`src/rtl/cpu_mem_ctrl.sv`:
```
// rtl/cpu_mem_ctrl.sv - sequencer/arbiter for the single-port CPU packet memory
//
// Shares the memory's one RW port between host byte writes and a packet
// streamer that reads a committed packet out as a byte stream. Absorbs the
// memory's two-cycle read latency with a 2-stage in-flight tracker and a
// 4-entry output FIFO so the stream output is backpressure safe.
//
// Ports:
//   clk0, rst0                    clock, synchronous active-high reset
//   h_wr_valid/ready/addr/data    host write request and combinational grant
//   pkt_go/base/len               start a packet stream (sampled on pkt_go in IDLE)
//   pkt_busy, pkt_done            packet in progress / one-cycle completion pulse
//   m_valid/ready/data/last       output byte stream (FIFO head)
//   mem_csb/web/addr/din          registered memory controls (active-low csb/web)
//   mem_dout                      memory read data
module cpu_mem_ctrl #(
  parameter int DATA_WIDTH = 8,
  parameter int ADDR_WIDTH = 7,
  parameter int RAM_DEPTH  = 128,
  parameter int LEN_WIDTH  = ADDR_WIDTH + 1
) (
  input  logic                  clk0,
  input  logic                  rst0,
  input  logic                  h_wr_valid,
  output logic                  h_wr_ready,
  input  logic [ADDR_WIDTH-1:0] h_wr_addr,
  input  logic [DATA_WIDTH-1:0] h_wr_data,
  input  logic                  pkt_go,
  input  logic [ADDR_WIDTH-1:0] pkt_base,
  input  logic [LEN_WIDTH-1:0]  pkt_len,
  output logic                  pkt_busy,
  output logic                  pkt_done,
  output logic                  m_valid,
  input  logic                  m_ready,
  output logic [DATA_WIDTH-1:0] m_data,
  output logic                  m_last,
  output logic                  mem_csb,
  output logic                  mem_web,
  output logic [ADDR_WIDTH-1:0] mem_addr,
  output logic [DATA_WIDTH-1:0] mem_din,
  input  logic [DATA_WIDTH-1:0] mem_dout
);

  localparam int FIFO_DEPTH = 4;

  typedef enum logic [1:0] {IDLE, STREAM, DRAIN, DONE} state_t;

  state_t                state, state_nxt;
  logic [ADDR_WIDTH-1:0] rd_ptr;
  logic [LEN_WIDTH-1:0]  remaining;
  logic                  last_was_host;

  // Read pipeline: s1 = memory samples the read next edge, s2 = data on mem_dout now.
  logic                  rd_s1, rd_s2, last_s1, last_s2;
  logic [1:0]            inflight;

  logic [DATA_WIDTH-1:0] fifo_data [FIFO_DEPTH];
  logic                  fifo_last [FIFO_DEPTH];
  logic [1:0]            fifo_wp, fifo_rp;
  logic [2:0]            fifo_count;

  logic [3:0]            occupancy;
  logic                  rd_elig, host_grant, rd_grant, push, pop, load;

  assign inflight  = {1'b0, rd_s1} + {1'b0, rd_s2};
  assign occupancy = {1'b0, fifo_count} + {2'b00, inflight};
  assign push      = rd_s2;
  assign pop       = m_valid && m_ready;

  assign h_wr_ready = host_grant;
  assign pkt_busy   = (state != IDLE);
  assign pkt_done   = (state == DONE);
  assign m_valid    = (fifo_count != 3'd0);
  assign m_data     = m_valid ? fifo_data[fifo_rp] : '0;
  assign m_last     = m_valid ? fifo_last[fifo_rp] : 1'b0;

  // Arbitration: reads only issue while every in-flight byte is guaranteed a
  // FIFO slot; on contention the most recently granted requester loses.
  always_comb begin
    rd_elig    = (state == STREAM) && (remaining != '0) && (occupancy < 4'd4);
    host_grant = 1'b0;
    rd_grant   = 1'b0;
    if (!rst0) begin
      if (h_wr_valid && rd_elig) begin
        host_grant = !last_was_host;
        rd_grant   = last_was_host;
      end else begin
        host_grant = h_wr_valid;
        rd_grant   = rd_elig;
      end
    end
  end

  always_comb begin
    state_nxt = state;
    load      = 1'b0;
    case (state)
      IDLE: begin
        if (pkt_go) begin
          if (pkt_len != '0) begin
            load      = 1'b1;
            state_nxt = STREAM;
          end else begin
            state_nxt = DONE;
          end
        end
      end
      STREAM: begin
        if (rd_grant && (remaining == LEN_WIDTH'(1))) state_nxt = DRAIN;
      end
      DRAIN: begin
        // Leave as the final byte pops so pkt_done lands right after its handshake.
        if ((inflight == 2'd0) &&
            ((fifo_count == 3'd0) || ((fifo_count == 3'd1) && pop)))
          state_nxt = DONE;
      end
      DONE:    state_nxt = IDLE;
      default: state_nxt = IDLE;
    endcase
  end

  always_ff @(posedge clk0) begin
    if (rst0) begin
      state         <= IDLE;
      rd_ptr        <= '0;
      remaining     <= '0;
      last_was_host <= 1'b0;
      rd_s1         <= 1'b0;
      rd_s2         <= 1'b0;
      last_s1       <= 1'b0;
      last_s2       <= 1'b0;
      fifo_wp       <= '0;
      fifo_rp       <= '0;
      fifo_count    <= '0;
      mem_csb       <= 1'b1;
      mem_web       <= 1'b1;
      mem_addr      <= '0;
      mem_din       <= '0;
    end else begin
      state <= state_nxt;

      if (load) begin
        rd_ptr    <= pkt_base;
        remaining <= pkt_len;
      end else if (rd_grant) begin
        rd_ptr    <= (rd_ptr == ADDR_WIDTH'(RAM_DEPTH - 1)) ? '0 : rd_ptr + 1'b1;
        remaining <= remaining - 1'b1;
      end

      if (host_grant || rd_grant) last_was_host <= host_grant;

      if (host_grant) begin
        mem_csb  <= 1'b0;
        mem_web  <= 1'b0;
        mem_addr <= h_wr_addr;
        mem_din  <= h_wr_data;
      end else if (rd_grant) begin
        mem_csb  <= 1'b0;
        mem_web  <= 1'b1;
        mem_addr <= rd_ptr;
      end else begin
        mem_csb  <= 1'b1;
        mem_web  <= 1'b1;
      end

      rd_s1   <= rd_grant;
      last_s1 <= rd_grant && (remaining == LEN_WIDTH'(1));
      rd_s2   <= rd_s1;
      last_s2 <= last_s1;

      if (push) fifo_wp <= fifo_wp + 1'b1;
      if (pop)  fifo_rp <= fifo_rp + 1'b1;
      fifo_count <= fifo_count + {2'b00, push} - {2'b00, pop};
    end
  end

  // FIFO storage needs no reset: the head is masked while the FIFO is empty.
  always_ff @(posedge clk0) begin
    if (!rst0 && push) begin
      fifo_data[fifo_wp] <= mem_dout;
      fifo_last[fifo_wp] <= last_s2;
    end
  end

endmodule

```
`config.mk`:
```
export PLATFORM = ihp-sg13g2
export DESIGN_NAME = cpu_mem_ctrl
export DESIGN_NICKNAME = d
export VERILOG_FILES = /design/src/rtl/cpu_mem_ctrl.sv
export SDC_FILE = /design/constraint.sdc
export NUM_CORES = 1
export LEC_CHECK = 0
export ABC_AREA = 1
export BUFFER_PORTS_ARGS = -buffer_cell sg13g2_buf_4
export CAP_MARGIN = 20
export CORE_UTILIZATION = 38
export DETAILED_ROUTE_END_ITERATION = 10
export GPL_TIMING_DRIVEN = 1
export MAX_ROUTING_LAYER = Metal4
export REMOVE_ABC_BUFFERS = 1
export SYNTH_ARGS = -nofsm -noshare
export SYNTH_HDL_FRONTEND = slang
export SYNTH_SLANG_ARGS = --single-unit
```
`constraint.sdc`:
```
create_clock -name clk0 -period 3.2 [get_ports clk0]
set_clock_uncertainty 0.2 [all_clocks]
set_input_delay 0.32 -clock clk0 [delete_from_list [all_inputs] [get_ports clk0]]
set_output_delay 0.32 -clock clk0 [all_outputs]
set_load 0.02 [all_outputs]
```
==> run_results.csv, run 1 <==
group,metric,value,unit
global_routing,grt_max_degree,17,
worst_setup_path,r2r_cells,10,
power,internal-power,2690,uW
sta,layout_min_cycle_time,2.14,ns
worst_setup_path,worst_setup_path_start_kind,"primary input",
finish,syn_to_final_growth,33.2,%
logic_synthesis,synthCells,531,
logic_synthesis,syn_area,0.00794,mm2
global_routing,grt_overflow,0,
worst_setup_path,critPathCapture,"h_wr_ready",
global_routing,busiest_layer,"Metal2",
global_routing,grt_pass1_wl,23500,um
die,die_area,0.0322,mm2
routing,drt_iter0_drc,148,
sta,tightestPinTransition,0.342,ns
placed_design,dpl.hpwl,11300,um
run_status,status,"finished with violations",
logic_synthesis,synth-main-ff-cell,"dfrbpq_1",
clock_tree,cts_tree,"built",
die,initial_utilization,39.4,%
sta,fin_tns_setup,0,ns
routing,finalWirelength,14500,um
clock_tree,h-tree-depth,4,
clock_tree,cts.sinks,84,
sta,setup_viol,0,
routing,metal4WireLength,241,um
finish,final_core_util,52.5,%
routing,metal2Wirelength,7880,um
clock_tree,clock_latency,0.29,ns
worst_setup_path,timing.rr.start,"state[0]",
logic_synthesis,seq_area_frac_synth,51.8,%
routing,drc_errors,0,
die,ios,73,
die,placementRows,37,
worst_setup_path,crit_start,"rst0",
clock_tree,cts_root_buffer,"buf_8",
die,nWellTaps,0,
worst_setup_path,r2r-end,"mem_din[0]",
global_routing,use_metal4,0,%
worst_setup_path,endpoint_kind,"primary output",
clock_tree,cts_inserted_buffers,17,
finish,nNetsFinal,764,
power,p_sw_share,23.8,%
routing,firstDrtPassIters,4,
power,p_leak,0.665,uW
global_routing,antenna_found_initial,0,
power,pwr-share-seq,48.3,%
sta,slew_viol_final,0,
sta,hold_violations,0,
logic_synthesis,syn_avg_cell_area,15.0,um2
global_routing,first_global_vias,3966,
global_routing,metal2_usage,15.8,%
sta,relSlewSlack,86.3,%
routing,drt-wirelength-per-cell,19.8,um
die,core_area,0.0201,mm2
worst_hold_path,hold_class,"in2reg",
clock_tree,clk_pin_slew,0.03,ns
run,maxCapViolations,0,
sta,period_share,67.0,%
die,die_w,180,um
finish,drive_gt1_share,17.5,%
routing,via_per_inst,5.09,
power,clkPwrFrac,31.1,%
worst_setup_path,crit_arrival,1.62,ns
logic_synthesis,ys_warn_count,1,
die,die_h,180,um
run_status,failed_checks,"max-fanout violations",
power,p_comb_share,20.6,%
worst_setup_path,ff2ff_setup_slack,1.40,ns
worst_setup_path,worstPathRequired,2.68,ns
power,p_per_area,334,mW/mm2
power,switchingPower,841,uW
routing,wl_metal3,6370,um
sta,holdWs,0.0171,ns
power,max-vdd-ir-drop,8.03,mV
clock_tree,postCtsSetupRepairBufs,0,
logic_synthesis,synthDistinctLibCells,30,
global_routing,grt_usage,8.78,%
routing,vias,3721,
placed_design,portBuffers,72,
worst_setup_path,setup.worst_path.class,"in2out",
sta,rsz0062_at_grt,"no",
logic_synthesis,synth.ff_latch_count,84,
clock_tree,cts_max_path_buffers,2,
finish,num_antenna_cells,0,
global_routing,metal3_usage,10.2,%
sta,max_freq,466,MHz
power,p_total,3530,uW
placed_design,gp_congestion,0.628,
sta,drv_fanout,1,
routing,detail-route-antenna-nets,0,
worst_setup_path,cp_max_fo,8,
## state kept, by name (all words and copies together), names as in the netlist, 3 cells and up, named ones only
signal	cells
fifo_data	32
mem_din	8
remaining	8
mem_addr	7
rd_ptr	7
fifo_last	4
fifo_count	3
## per-stage QoR
stage                     instances  setup WS, ns  cell area, um2
after CTS                       731          1.03           10600
after global placement          688          1.42            9530
after global routing            731         0.950           10600
after detailed placement        688          1.36            9530
final                           731          1.06           10600
after floorplan                 589          1.60            8290
## power by group through the flow
stage	Sequential, uW	Clock, uW	Combinational (uW)
final	1710	1100	726
after global routing	1720	1170	817
after CTS	1710	1120	732
after detailed placement	1720	0	716
after global placement	1710	0	708
after floorplan	1710	0	440
## critical path, cell delays in order
cell and delay (ns):
dlygate4sd3_1 0.36, buf_4 0.09, buf_1 0.14, nor2b_1 0.31, nand2_2 0.20, inv_1 0.08
buf_4 0.11
## worst min path at each step
stage / start / cells after the start / endpoint / slack, ns
after floorplan: last_s1 / 1 / last_s2 / 0.04
after global placement: last_s1 / 1 / last_s2 / 0.06
after detailed placement: last_s1 / 1 / last_s2 / 0.05
after CTS: mem_dout[3] / 3 / fifo_data[3][3] / 0.002
after global routing: h_wr_data[0] / 3 / mem_din[0] / 0.001
final: mem_dout[6] / 3 / fifo_data[3][6] / 0.02
## cell families after synthesis
logic type	synth area share, %
compound gates	13.2
flops	51.8
other cells	0.0914
simple gates	26.1
buf+inv	7.54
xor+xnor	1.28
## per-layer routing
metal	vias to the layer above	part of all wire (%)
Metal5	-	0
Metal4	0	1.7
Metal3	43	44
Metal2	1601	54
Metal1	2077	-
## cells in the mapped netlist, drive strengths merged, types with 3 or more instances
| master | n | share of area [%] |
|---|---|---|
| nand2 | 93 | 8.8 |
| dfrbpq | 84 | 52 |
| o21ai | 72 | 8.2 |
| inv | 61 | 4.3 |
| nor2 | 47 | 4.8 |
| nand3 | 38 | 4.3 |
| a21oi | 29 | 3.4 |
| buf | 25 | 3.2 |
| nand2b | 25 | 2.9 |
| nor2b | 22 | 3.2 |
| nor3 | 14 | 1.7 |
| a21o | 9 | 1.4 |
| xor2 | 4 | 0.73 |
| xnor2 | 3 | 0.55 |
## layout make-up
class / count / area (um2)
sequential: 84 / 4120
fill: 1159 / 9570
multi-input combinational: 360 / 3220
inverter: 61 / 345
clock inverter: 12 / 65.3
timing repair buffer: 113 / 1470
tie: 84 / 610
clock buffer: 17 / 749
## cells in the final DEF, fill, tap and decap left out, types with 3 or more instances in the layout
cell | synthesis | routed
nand2_1 | 86 | 86
buf_16 | 0 | 16
nor2_1 | 37 | 37
dlygate4sd3_1 | 0 | 14
a21oi_1 | 28 | 28
nor2b_2 | 14 | 14
o21ai_1 | 72 | 72
nand3_1 | 38 | 38
inv_1 | 56 | 68
buf_1 | 14 | 27
nand2_2 | 7 | 7
dfrbpq_1 | 84 | 84
nand2b_1 | 24 | 24
nor2b_1 | 8 | 8
xnor2_1 | 3 | 3
buf_4 | 7 | 72
nor3_1 | 13 | 13
inv_2 | 4 | 4
nor2_2 | 10 | 10
tiehi | 1 | 84
a21o_1 | 9 | 9
xor2_1 | 4 | 4
## what timing repair did
action                    in CTS  in global routing
hold buffers                  14                  0
resized for setup              0                  0
hold endpoints to repair      16                  0
Note: power is estimated with default switching activity, not from simulation.
==> inputs of run 2 (changes only) <==
Clock period 3.2 ns to 2 ns, I/O delays scaled along.
==> run 2 against run 1 <==
Against the previous run:
- the run still ends with max-fanout violations unresolved
- combinational power is 68% higher
- die area stayed put
- design area is 4.5% higher
- cell count is 4.2% higher
- sequential power is 60% higher
- clock-buffer cell count stayed put
- utilization is 2.4 points higher
- clock power is 60% higher
- non-clock buffer count is 31 higher
- critical endpoint is now m_data[5]
- largest cell class unchanged
==> run_results.csv, run 2 (same netlist as run 1, synthesis figures left out) <==
group,metric,value,unit
run_status,status,"finished with violations",
run_status,failed_checks,"max-fanout violations",
placed_design,dpl.hpwl,12000,um
routing,drt_iter0_drc,161,
power,p_total,5710,uW
finish,num_antenna_cells,0,
die,core_area,0.0201,mm2
worst_hold_path,hold_class,"in2reg",
routing,via_per_inst,5.07,
power,p_per_area,517,mW/mm2
worst_setup_path,endpoint_kind,"primary output",
global_routing,grt_overflow,0,
routing,drt-wirelength-per-cell,20.4,um
global_routing,grt_pass1_wl,25300,um
global_routing,metal2_usage,17.5,%
die,die_h,180,um
finish,drive_gt1_share,17.2,%
finish,syn_to_final_growth,39.1,%
die,initial_utilization,39.4,%
worst_setup_path,critical_path.cell_chain,"buf_1 -> buf_1 -> o21ai_1 -> a21o_1 -> a21oi_1 -> buf_4",
finish,largest_register_ffs,32,
worst_setup_path,cp_max_fo,8,
sta,max_freq,563,MHz
worst_setup_path,worstPathRequired,1.60,ns
worst_setup_path,r2r_cells,12,
worst_hold_path,hp-start,"pkt_base[3]",
finish,layout_common_cells,"86 x nand2_1, 84 x dfrbpq_1, 84 x tiehi",
finish,fin_area,0.0110,mm2
placed_design,gp_congestion,0.623,
sta,period_share,88.7,%
worst_setup_path,r2r-end,"mem_addr[3]",
clock_tree,cts_root_buffer,"buf_8",
global_routing,grt_usage,9.45,%
worst_setup_path,slowest_stage,"dfrbpq_1",
sta,tightestPinTransition,0.479,ns
finish,top_regs,"fifo_data (32), mem_din (8), remaining (8)",
worst_hold_path,whs_endpoint,"rd_ptr[3]",
die,ios,73,
worst_setup_path,ff2ff_setup_slack,0.44,ns
power,p_leak,0.640,uW
worst_setup_path,worst_setup_path_start_kind,"flop",
die,die_w,180,um
global_routing,first_global_vias,4168,
routing,metal4WireLength,244,um
finish,fillerInstances,1155,
clock_tree,cts_tree,"built",
routing,vias,3861,
die,placementRows,37,
routing,metal2Wirelength,8740,um
worst_setup_path,crit_buf_inv,3,
placed_design,dpl_cell_area,0.00957,mm2
die,nWellTaps,0,
run,maxCapViolations,0,
global_routing,antenna_found_initial,0,
clock_tree,cts_inserted_buffers,17,
power,max-vdd-ir-drop,8.68,mV
finish,final_core_util,54.9,%
worst_hold_path,whs_path_depth,5,
global_routing,metal3_usage,10.5,%
sta,setup_viol,0,
finish,final_cells,762,
finish,final_common_cell,"nand2_1",
sta,hold_violations,0,
sta,layout_min_cycle_time,1.77,ns
clock_tree,clk_pin_slew,0.03,ns
routing,wl_metal3,6530,um
finish,nNetsFinal,795,
worst_setup_path,worst_path_most_repeated_cell,"buf_1",
sta,fin_tns_setup,0,ns
sta,relSlewSlack,80.9,%
clock_tree,cts.sinks,84,
worst_setup_path,setup.worst_path.class,"reg2out",
routing,firstDrtPassIters,4,
clock_tree,clock_latency,0.29,ns
clock_tree,h-tree-depth,4,
worst_setup_path,cp_top_family,"buffers and inverters",
finish,top_register,"fifo_data",
sta,slew_viol_final,0,
placed_design,placed_cells,692,
worst_setup_path,crit_arrival,1.37,ns
routing,detail-route-antenna-nets,0,
die,die_area,0.0322,mm2
routing,finalWirelength,15500,um
sta,rsz0062_at_grt,"no",
worst_setup_path,slowest_delay,0.22,ns
placed_design,portBuffers,72,
global_routing,grt_max_degree,17,
routing,drc_errors,0,
sta,drv_fanout,1,
clock_tree,cts_max_path_buffers,2,
global_routing,use_metal4,0,%
global_routing,busiest_layer,"Metal2",
worst_setup_path,timing.rr.start,"state[0]",
[run 2: cell count changes in the layout (fill, tap and decap cells not counted), sizes merged]
| cell | change |
|---|---|
| dlygate4sd3 | +27 |
| buf | +4 |
[run 2: area by class of cell]
type | count | area (um2) | share of cell area (%)
Sequential cell | 84 | 4120 | 37.2
Multi-Input combinational cell | 360 | 3220 | 29.1
Timing Repair Buffer | 144 | 1950 | 17.6
Clock buffer | 17 | 749 | 6.78
Tie cell | 84 | 610 | 5.52
Inverter | 61 | 345 | 3.12
Clock inverter | 12 | 65.3 | 0.591
[run 2: stage by stage]
step	hold slack [ns]	setup slack, ns
2_1_floorplan	0.0432	0.521
5_1_grt	0.0203	0.106
4_1_cts	0.00314	0.205
6_report	0.0129	0.225
3_5_place_dp	0.0641	0.416
3_3_place_gp	0.0532	0.433
[run 2: worst max path at each step]
stage	cells after the start	endpoint	from	slack (ns)
final	6	m_data[5]	flop	0.23
after global routing	6	m_data[5]	flop	0.11
after detailed placement	7	rd_ptr[1]	rst0	0.42
after CTS	6	m_data[5]	flop	0.20
after floorplan	10	mem_addr[0]	state[0]	0.52
after global placement	10	mem_addr[3]	rst0	0.43
[run 2: metal layers]
metal,vias to the layer above,part of all wire [%]
Metal1,2141,-
Metal2,1671,56
Metal3,49,42
Metal4,0,1.6
Metal5,-,0
[run 2: timing repair]
action	CTS	global route
setup buffers	0	0
endpoints found under the hold margin	66	0
hold buffers	41	0
setup endpoints to repair	0	0
gates resized for setup	0	0
[run 2: worst min-delay path, delay by kind of cell]
family	cells	cell delay, ns
AND/OR/NAND/NOR	3	0.16
buffers and inverters	1	0.06
AO/OA/AOI/OAI	1	0.05
[run 2: power by group]
group | internal [uW] | switching [uW] | total, uW
clock | 1210 | 548 | 1760
combinational | 529 | 692 | 1220
sequential | 2600 | 129 | 2730
